`src/rtl/line_filter.sv`:
```
// line_filter: per-channel synchroniser and debounce filter with rise/fall strobes.
// Outputs flip only after THRESH consecutive ticked samples disagree with them.
module line_filter #(
   parameter int CHANNELS    = 1,
   parameter int THRESH      = 8,
   parameter int SYNC_STAGES = 2,
   parameter bit INIT        = 1'b0
) (
   input  logic                clk,
   input  logic                rst,
   input  logic [CHANNELS-1:0] line,
   input  logic                tick,
   input  logic                hold,
   output logic [CHANNELS-1:0] debounced,
   output logic [CHANNELS-1:0] rise,
   output logic [CHANNELS-1:0] fall,
   output logic                any_change
);
   localparam int CW = $clog2(THRESH + 1);
   logic [CHANNELS-1:0] s;
   logic [CHANNELS-1:0] flip;
   for (genvar c = 0; c < CHANNELS; c++) begin : g_ch
      logic [CW-1:0] cnt;
      if (SYNC_STAGES == 0) begin : g_nosync
         assign s[c] = line[c];
      end else begin : g_sync
         logic [SYNC_STAGES-1:0] sr;
         always_ff @(posedge clk)
            sr <= rst ? {SYNC_STAGES{INIT}} : SYNC_STAGES'({sr, line[c]});
         assign s[c] = sr[SYNC_STAGES-1];
      end
      assign flip[c] = tick & ~hold & (s[c] ^ debounced[c]) & (cnt == CW'(THRESH - 1));
      // Agreement or an accepted flip restarts the run; the increment saturates.
      always_ff @(posedge clk) begin
         if (rst || hold)
            cnt <= '0;
         else if (tick)
            cnt <= (s[c] == debounced[c] || flip[c]) ? '0 : (&cnt ? cnt : cnt + CW'(1));
      end
   end
   always_ff @(posedge clk) begin
      if (rst) begin
         debounced  <= {CHANNELS{INIT}};
         rise       <= '0;
         fall       <= '0;
         any_change <= 1'b0;
      end else begin
         debounced  <= debounced ^ flip;
         rise       <= flip & s;
         fall       <= flip & ~s;
         any_change <= |flip;
      end
   end
endmodule

```
`config.mk`:
```
export PLATFORM = ihp-sg13g2
export DESIGN_NAME = line_filter
export DESIGN_NICKNAME = d
export VERILOG_FILES = /design/src/rtl/line_filter.sv
export SDC_FILE = /design/constraint.sdc
export NUM_CORES = 1
export LEC_CHECK = 0
export BUFFER_PORTS_ARGS = -buffer_cell sg13g2_buf_2
export CORE_AREA = 25 25 88 91
export CTS_CLUSTER_DIAMETER = 120
export DETAILED_ROUTE_END_ITERATION = 10
export DIE_AREA = 0 0 113 116
export RECOVER_POWER = 100
export SLEW_MARGIN = 20
export SYNTH_ARGS = -nofsm -noshare
export SYNTH_HDL_FRONTEND = slang
export SYNTH_SLANG_ARGS = --single-unit
```
`constraint.sdc`:
```
create_clock -name clk -period 2.1 [get_ports clk]
set_clock_uncertainty 0.05 [all_clocks]
set_input_delay 0.315 -clock clk [delete_from_list [all_inputs] [get_ports clk]]
set_output_delay 0.315 -clock clk [all_outputs]
set_load 0.02 [all_outputs]
```
# After elaboration in Yosys (flattened, before gate mapping)
# Cells that the tools add are included.
dict set report totals {
  register_bits 10
  latchBits 0
  ramBits 0
  mem_bits_ro 0
  input_bits 5
  output_inout_bits 4
  wordCells 25
  memories 0
}
dict set report classes {
  addsub 1
  multipliers 0
  div_mod_pow 0
  order_cmp 0
  n_eq_ne 3
  shift 0
  muxes 2
  bitwise 9
  reduce_logical 4
}
# operator n
set ops {}
lappend ops {{4-bit 2-to-1 mux} 2}
lappend ops {{1-bit AND} 5}
lappend ops {{4-bit by 1-bit adder with 4-bit output, second input constant} 1}
lappend ops {{4-bit by 3-bit == test with 1-bit output, second input constant} 1}
lappend ops {{4-bit AND reduction} 1}
lappend ops {{1-bit logical OR} 2}
lappend ops {{2-bit inequality test, second input constant} 1}
lappend ops {{1-bit inverter} 2}
lappend ops {{2-bit AND reduction} 1}
lappend ops {{1-bit XOR} 2}
lappend ops {{1-bit == test} 1}

# Logic depth before layout (Yosys ltp)
# Gate-level depths: netlist of the first run.
dict set report depth {
  ltp_word 7
  ltp_mapped 3
  ltp_nobuf 3
}

# Least setup slack after synthesis of the first run
# No wires, ideal clock.
dict set report synth_path {
  kind {input port to flip-flop}
  startpoint {in tick}
  endpoint {reg debounced}
  setup_ns 0.122
  t_arrival_ns 0.747
  required_ns 1.928
  setup_slack_ns 1.181
  cell_stages 3
  n_path_buf 0
  cell_sequence {nand3_1 nor3_1 mux2_1}
}
dict set report synth_via {
  elab_chain_cells 4
}
# element line
set synth_rtl {}
lappend synth_rtl {{start, declared} 12} ;# input logic tick,
lappend synth_rtl {{1-bit AND (3 in series)} 32} ;# assign flip[c] = tick & ~hold & (s[c] ^ debounced[c]) & (cnt == CW'(THRESH - 1));
lappend synth_rtl {{1-bit XOR} 48} ;# debounced <= debounced ^ flip;
lappend synth_rtl {{end signal, assigned} 43} ;# debounced <= {CHANNELS{INIT}};
lappend synth_rtl {{end signal, assigned} 48}
lappend synth_rtl {{end, declared} 14} ;# output logic [CHANNELS-1:0] debounced,
# No other way between the ends.
# A chain may end at the register's enable or synchronous reset.

# Worst setup path in the final report of the first run
dict set report layout_path {
  startpoint {reg g_ch[0].cnt[1]}
  endpoint {reg rise}
}
dict set report layout_via {
  elab_chain_cells 3
}
# element line
set layout_rtl {}
lappend layout_rtl {{start, declared} 23} ;# logic [CW-1:0] cnt;
lappend layout_rtl {{start signal, assigned} 38} ;# cnt <= (s[c] == debounced[c] || flip[c]) ? '0 : (&cnt ? cnt : cnt + CW'(1));
lappend layout_rtl {{4-bit by 3-bit == test with 1-bit output} 32}
lappend layout_rtl {{1-bit AND} 32}
lappend layout_rtl {{1-bit AND} 49} ;# rise <= flip & s;
lappend layout_rtl {{end signal, assigned} 49}
lappend layout_rtl {{end, declared} 15} ;# output logic [CHANNELS-1:0] rise,
# No other way between the ends.

==> results of run 1 <==
worst paths after layout:
path | slack (ns) | end | cells after the start | from
hold / removal | 0.22 | g_ch[0].g_sync.sr[1] | 1 | g_ch[0].g_sync.sr[0]
setup / recovery | 1.12 | rise | 3 | g_ch[0].cnt[1]
setup reg to reg | 1.12 | rise | 3 | g_ch[0].cnt[1]
hold reg to reg | 0.22 | g_ch[0].g_sync.sr[1] | 1 | g_ch[0].g_sync.sr[0]
power groups by stage:
stage          Clock [mW]  Sequential (mW)  Combinational [mW]
2_1_floorplan           0            0.263             0.00577
3_3_place_gp            0            0.263              0.0104
3_5_place_dp            0            0.263              0.0110
4_1_cts            0.0704            0.258              0.0110
5_1_grt            0.0806            0.258              0.0124
6_report           0.0661            0.259              0.0107
kinds of logic (layout without fill, tap and decap cells):
group | count (synthesis) | after routing
muxes | 1 | 1
xor gates and xnor gates | 1 | 1
DFF | 10 | 10
buffers and inverters | 4 | 15
AOI/OAI and AO/OA | 8 | 8
other | 1 | 10
and+or+nand+nor | 20 | 20
layout make-up:
type / instances / area [µm²]
timing repair buffer: 8 / 63.5
tie: 10 / 72.6
clock buffer: 3 / 27.2
inverter: 4 / 21.8
multi-input combinational: 30 / 292
fill: 295 / 3040
sequential: 10 / 490
cell usage in the layout, fill, tap and decap left out:
master	count
nand3_1	2
xor2_1	1
dfrbpq_1	10
nor2_1	1
tiehi	10
buf_2	6
nor3_1	1
nor2b_1	6
nor4_1	1
and2_1	4
nand2b_1	2
inv_1	4
a221oi_1	1
nand2_1	2
mux2_1	1
nand3b_1	1
buf_1	5
o21ai_1	3
a21oi_1	4
routing by layer:
metal	routed length [µm]	GRT usage [%]
Metal3	604	2.88
Metal5	0	0
Metal4	34	0
Metal2	641	3.48
through the flow:
| stage | total power, mW | utilization, % | hold slack, ns | instances | setup WS (ns) |
|---|---|---|---|---|---|
| 2_1_floorplan | 0.268 | - | 0.193 | 54 | 1.18 |
| 3_3_place_gp | 0.273 | 23.9 | 0.198 | 62 | 1.05 |
| 3_5_place_dp | 0.274 | 23.9 | 0.203 | 62 | 1.00 |
| 4_1_cts | 0.340 | 24.6 | 0.221 | 65 | 1.18 |
| 5_1_grt | 0.351 | 24.1 | 0.229 | 65 | 1.03 |
| 6_report | 0.335 | 24.1 | 0.218 | 65 | 1.12 |
state kept, by name (all words and copies together), names as in the netlist:
name            count
any_change          1
g_ch.g_sync.sr      2
fall                1
debounced           1
rise                1
g_ch.cnt            4
==> flow_summary.yaml, run 1 <==
synth:
  ys_ff_latch: 10
  synthFlopType: "dfrbpq_1"
  synth_most_common_cell: "dfrbpq_1"
  synth_top_area_cell: "dfrbpq_1"
  synthDistinctLibCells: 17
  synth.avg_cell_area_um2: 18.3
  ys_warn_count: 1
  yosysSeqAreaShare_pct: 59.6
  synth_commonest_cells: "dfrbpq_1, nor2b_1, a21oi_1, and2_1, inv_1"
  synth_compound_area_share_pct: 9.49
  netlist_instances: 45
  synth_comb_area_leader: "simple AND/OR/NAND/NOR gates"
  synthXorXnorAreaFrac_pct: 1.77
  synth-simple-area-share_pct: 23.4
  muxShareOfSynthArea_pct: 2.21
  synth_area_leaders: "dfrbpq_1, nor2b_1, a21oi_1"
  synth_top_area_share_pct: 59.6
  synth_area_um2: 822
critical_path:
  slowest_stage: "nor4_1"
  crit_chain: "nand3_1 -> nor4_1 -> and2_1"
  arrival_ns: 0.97
  cp-end-kind: "flip-flop"
  setup.worst_path.start_class: "flip-flop"
  max_stage_delay_ns: 0.27
  crit_fanout: 4
  critPathKind: "reg2reg"
  cp_data_required_time_ns: 2.09
  path_buf_inv: 0
  critical_path.top_delay_family: "simple AND/OR/NAND/NOR gates"
power:
  ir_drop_mv: 0.744
  p_comb_share_pct: 3.2
  switching_share_pct: 13.4
  switching_power_mw: 0.0448
  p_leak_nw: 189
  p_int_mw: 0.290
  powerDensity_nw_per_um2: 347
  clockPowerShare_pct: 19.7
  pwr-share-seq_pct: 77.1
sta:
  final.min_clock_period_ns: 0.976
  drv_fanout: 0
  finalHoldViolCount: 0
  clock.fmax_mhz: 1020
  drv_slew: 0
  finalSetupViolCount: 0
  slew_headroom_pct: 89.8
  fin_crit_sh_pct: 46.5
  finalSetupTns_ns: 0
  grt_setup_unrepaired: "false"
  tightest_slew_ns: 0.255
die:
  dieArea_um2: 13100
  chipHeight_um: 116
  die_x_um: 113
  pin_count: 9
  taps: 0
  initial_core_util_pct: 20.5
  core_area_um2: 4010
  std_cell_rows: 17
grt:
  grt_pass1_vias: 340
  grt_pass1_wl_um: 2110
  grt_overflow: 0
  grt_usage_pct: 1.58
  grt_max_degree: 8
  grt_antenna_before_repair: 0
clock_tree:
  clk_pin_slew_ns: 0.06
  postCtsResizedCells: 0
  clkSinkCount: 10
  cts_buffers: 3
  cts_setup_buffers: 0
  htree_levels: 1
  cts_max_path_buffers: 2
  holdBufCountCts: 0
  worstSkewPairLatency_ns: 0.16
  cts_tree: "built"
  cts_root_buffer: "buf_2"
route:
  drt_iter0_drc: 16
  drt_first_pass_iters: 4
  vias_per_cell: 5.23
  final_antenna_net_count: 0
  drc_errors: 0
  routed_wl_um: 1280
  vias: 340
  routedWlPerCell_um: 19.7
placement:
  place_area_um2: 960
  gp_congestion: 0.480
  portBuffers: 8
  dp_hpwl_um: 1080
cells_and_area:
  fin_area_um2: 967
  final_layout_size_suffix_gt1_share_pct: 9.23
  areaGrowthSynthToFinish_pct: 17.7
  diodes: 0
  nets: 72
job:
  maxCapViolations: 0
run_status:
  status: "complete, no violations"
min_path:
  hp-class: "reg2reg"
(Power assumes the default switching activity.)
==> run 2, diff against run 1 <==
Settings changed: ABC_AREA from default to 1.
Clock period 2.1 ns to 1 ns, I/O delays scaled along.
==> flow_summary.yaml, run 2 <==
run_status:
  status: "complete, no violations"
min_path:
  hold_start: "line"
  hp-class: "in2reg"
cells_and_area:
  fin_area_um2: 1100
  top_register: "g_ch.cnt"
  n_fill_cell: 282
  nets: 90
  reg_top3: "g_ch.cnt x4, g_ch.g_sync.sr x2"
  finalNonFillerCells: 83
  mostFrequentLayoutCells: "tiehi, inv_1, nand2_1, dfrbpq_1"
  areaGrowthSynthToFinish_pct: 20.6
  largest_reg_flops: 4
  diodes: 0
  final_layout_size_suffix_gt1_share_pct: 21.7
  mostFrequentLayoutCell: "tiehi"
route:
  vias_per_cell: 4.61
  routedWlPerCell_um: 15.9
  drt_iter0_drc: 24
  final_antenna_net_count: 0
  drc_errors: 0
  routed_wl_um: 1320
  drt_first_pass_iters: 2
  vias: 383
synth:
  synthDistinctLibCells: 16
  netlist_instances: 61
  yosysSeqAreaShare_pct: 53.5
  synth_commonest_cells: "dfrbpq_1, inv_1, nand2_1, nor2b_1, nor2_1"
  synth_top_area_share_pct: 53.5
  synth_top_area_cell: "dfrbpq_1"
  synthFlopType: "dfrbpq_1"
  synth_most_common_cell: "dfrbpq_1"
  synth.avg_cell_area_um2: 15.0
  synth_area_um2: 916
  ys_warn_count: 1
  ys_ff_latch: 10
  synth_area_leaders: "dfrbpq_1, nor2b_1, nand2_1"
job:
  maxCapViolations: 0
sta:
  finalSetupViolCount: 0
  drv_slew: 0
  tightest_slew_ns: 0.171
  grt_setup_unrepaired: "false"
  final.min_clock_period_ns: 0.894
  finalSetupTns_ns: 0
  fin_crit_sh_pct: 89.4
  slew_headroom_pct: 93.2
  worst_slack_ns: 0.106
  drv_fanout: 0
  finalHoldViolCount: 0
  clock.fmax_mhz: 1120
placement:
  gp_congestion: 0.473
  place_area_um2: 1050
  portBuffers: 8
  dp_hpwl_um: 1100
  dp.cells: 78
  pre_cts_ws_ns: 0.0573
die:
  initial_core_util_pct: 22.9
  taps: 0
  pin_count: 9
  std_cell_rows: 17
  core_area_um2: 4010
  die_x_um: 113
  chipHeight_um: 116
  dieArea_um2: 13100
clock_tree:
  worstSkewPairLatency_ns: 0.16
  htree_levels: 1
  clk_pin_slew_ns: 0.06
  clkSinkCount: 10
  cts_tree: "built"
  cts_root_buffer: "buf_2"
  cts_max_path_buffers: 2
  cts_buffers: 3
critical_path:
  setup.worst_path.start_class: "flip-flop"
  critPathKind: "reg2reg"
  crit_start: "debounced"
  cp-end-kind: "flip-flop"
  rr_startpoint: "debounced"
  crit_fanout: 5
  cp_data_required_time_ns: 0.99
  arrival_ns: 0.89
power:
  powerDensity_nw_per_um2: 649
  ir_drop_mv: 3.71
  power_mw: 0.717
  p_leak_nw: 183
grt:
  grt_pass1_vias: 418
  grt_max_degree: 8
  grt_antenna_before_repair: 0
  grt_pass1_wl_um: 2280
  grt_usage_pct: 1.61
  grt_overflow: 0
## run 2: through the flow
stage | hold WS, ns | utilization (%)
global placement | 0.199 | 26.3
finish | 0.0841 | 27.6
global route | 0.0721 | 27.6
detailed placement | 0.201 | 26.3
floorplan | 0.153 | -
CTS | 0.0736 | 27.0
## run 2: path summary, 6_finish.rpt
| kind | slack (ns) | endpoint | cells past startpoint |
|---|---|---|---|
| worst max register to register | 0.11 | g_ch[0].cnt[1] | 7 |
| worst min-delay path | 0.08 | g_ch[0].g_sync.sr[0] | 2 |
| worst max-delay path | 0.11 | g_ch[0].cnt[1] | 7 |
| worst min register to register | 0.22 | g_ch[0].g_sync.sr[1] | 1 |
## run 2: cell type report
cell class              count  area, µm²  share of cell area, %
clock buffers               3       27.2                   2.46
multi-input cells          41        381                   34.5
inverters                   9       50.8                   4.60
repair buffers             10       79.8                   7.22
tie cells                  10       72.6                   6.57
flip-flops and latches     10        494                   44.7
## run 2: worst max-delay path, cell delays in order (launching register included)
cell and delay [ns]:
dfrbpq_1 0.22, xor2_1 0.11, buf_2 0.12, buf_1 0.08
nand2_1 0.04, nand3_1 0.05, nand2_1 0.05, nor2_1 0.06
## run 2: metal layers
metal	global-route usage (%)	wire length [µm]
Metal5	0	0
Metal4	0	11
Metal3	2.97	666
Metal2	3.52	643
## run 2: kinds of logic (layout without fill, tap and decap cells)
| group | Yosys count | count (layout) | synth area share (%) |
|---|---|---|---|
| xor gates and xnor gates | 1 | 1 | 1.58 |
| buffers and inverters | 9 | 22 | 5.35 |
| and+or+nand+nor | 38 | 38 | 36.8 |
| AOI/OAI and AO/OA | 2 | 2 | 1.98 |
| other | 1 | 10 | 0.792 |
| DFF | 10 | 10 | 53.5 |
## run 2: repair_timing
action                                  4_1_cts  5_1_grt
hold buffers                                  0        0
endpoints found under the setup margin        0        8
setup buffers                                 0        2
gates resized for setup                       0        5
## run 2: power by group
| group | internal, mW | total (mW) | switching [mW] |
|---|---|---|---|
| logic | 0.0128 | 0.0309 | 0.0181 |
| registers | 0.542 | 0.543 | 0.00145 |
| clock network | 0.0598 | 0.143 | 0.0831 |
| total | 0.614 | 0.717 | 0.103 |
==> run 3, diff against run 2 <==
Clock period 1 ns to 0.81 ns, I/O delays scaled along.
==> flow_summary.yaml, run 3 (synthesis results as in run 2) <==
placement:
  dp_hpwl_um: 1180
  pre_cts_ws_ns: -0.0858
  portBuffers: 8
  gp_congestion: 0.482
critical_path:
  critPathKind: "reg2reg"
  timing.rr.end: "g_ch[0].cnt[3]"
  cp_data_required_time_ns: 0.82
  arrival_ns: 0.93
  rr_startpoint: "g_ch[0].g_sync.sr[1]"
  regToRegSetupSlack_ns: -0.11
  r2r_cells: 7
  crit_fanout: 4
  cp-end-kind: "flip-flop"
  setup.worst_path.start_class: "flip-flop"
route:
  routedWlPerCell_um: 18.1
  final_antenna_net_count: 0
  drt_iter0_drc: 89
  drc_errors: 0
  vias: 470
  routed_wl_um: 1750
  vias_per_cell: 4.85
  drt_first_pass_iters: 4
die:
  taps: 0
  pin_count: 9
  core_area_um2: 4010
  dieArea_um2: 13100
  std_cell_rows: 17
  chipHeight_um: 116
  die_x_um: 113
  initial_core_util_pct: 22.9
clock_tree:
  clkSinkCount: 10
  htree_levels: 1
  cts_root_buffer: "buf_2"
  cts_max_path_buffers: 2
  cts_buffers: 3
  clk_pin_slew_ns: 0.07
  worstSkewPairLatency_ns: 0.17
  cts_tree: "built"
grt:
  grt_pass1_wl_um: 2690
  grt_pass1_vias: 462
  grt_overflow: 0
  grt_max_degree: 8
  grt_usage_pct: 2.00
  grt_antenna_before_repair: 0
sta:
  drv_fanout: 0
  final.min_clock_period_ns: 0.922
  fin_crit_sh_pct: 114
  finalSetupViolCount: 8
  drv_slew: 0
  whs_ns: 0.0622
  slew_headroom_pct: 92.9
  tightest_slew_ns: 0.178
  grt_setup_unrepaired: "true"
  clock.fmax_mhz: 1080
  finalHoldViolCount: 0
  worst_slack_ns: -0.112
min_path:
  hold_start: "line"
  holdPathStages: 2
  hold-path-endpoint: "g_ch[0].g_sync.sr[0]"
  hp-class: "in2reg"
cells_and_area:
  mostFrequentLayoutCell: "buf_1"
  reg_top3: "g_ch.cnt x4, g_ch.g_sync.sr x2"
  n_fill_cell: 276
  nets: 103
  seqCellArea_um2: 497
  diodes: 0
  mostFrequentLayoutCells: "buf_1, tiehi, buf_2"
  largest_reg_flops: 4
  final_layout_size_suffix_gt1_share_pct: 30.9
  top_register: "g_ch.cnt"
  multi_input_area_um2: 412
  areaGrowthSynthToFinish_pct: 36.0
run_status:
  status: "complete, but fails checks"
  violations: "setup timing"
power:
  p_leak_nw: 176
  ir_drop_mv: 5.99
  power_mw: 0.916
  powerDensity_nw_per_um2: 735
job:
  maxCapViolations: 0
-- run 3: cell types whose count changed in the layout (fill, tap and decap cells not counted), sizes merged --
cell,previous run,this run
buf,13,27
-- run 3: metrics by stage --
stage | cell area [µm²] | cells | setup TNS, ns | utilization [%]
floorplan | 983 | 70 | -0.170 | -
global placement | 1130 | 88 | -0.287 | 28.1
detailed placement | 1130 | 88 | -0.474 | 28.1
CTS | 1200 | 94 | -0.312 | 30.0
global route | 1250 | 97 | -1.18 | 31.1
finish | 1250 | 97 | -0.568 | 31.1
-- run 3: how the worst max path moves through the flow --
stage | startpoint | endpoint | cells after the start
after global routing | g_ch[0].g_sync.sr[1] | g_ch[0].cnt[3] | 7
after CTS | g_ch[0].g_sync.sr[1] | g_ch[0].cnt[0] | 6
after global placement | g_ch[0].g_sync.sr[1] | g_ch[0].cnt[2] | 6
final | g_ch[0].g_sync.sr[1] | g_ch[0].cnt[3] | 7
after detailed placement | g_ch[0].cnt[1] | debounced | 6
after floorplan | debounced | g_ch[0].cnt[3] | 4
-- run 3: where the power goes --
group          internal [mW]  switching [mW]
sequential             0.669         0.00113
clock                 0.0876           0.109
combinational         0.0201          0.0285
total                  0.777           0.139
-- run 3: worst max-delay path, stage by stage (launching register included) --
cell and delay [ns]:
dfrbpq_2 0.21, xor2_1 0.12, buf_2 0.12, nand2_2 0.08, nand2_2 0.06, buf_1 0.09
inv_2 0.03, a21oi_2 0.06
-- run 3: timing repair --
item                       4_1_cts  5_1_grt
setup buffers                    2        3
setup endpoints to repair        8        8
pin swaps                        7        6
resized for setup                7        8
hold buffers                     0        0
-- run 3: cell type report --
class / instances / share of cell area, %
Multi-Input combinational cell: 41 / 33.0
Inverter: 9 / 4.22
Sequential cell: 10 / 39.9
Timing Repair Buffer: 23 / 14.3
Tie cell: 10 / 5.82
Clock buffer: 4 / 2.77
-- run 3: metal layers --
layer   vias up  wire [µm]  GRT usage, %
Metal5        -          0             0
Metal2      191        984          5.41
Metal1      257          -             -
Metal4        0        163         0.246
Metal3       22        606          2.63
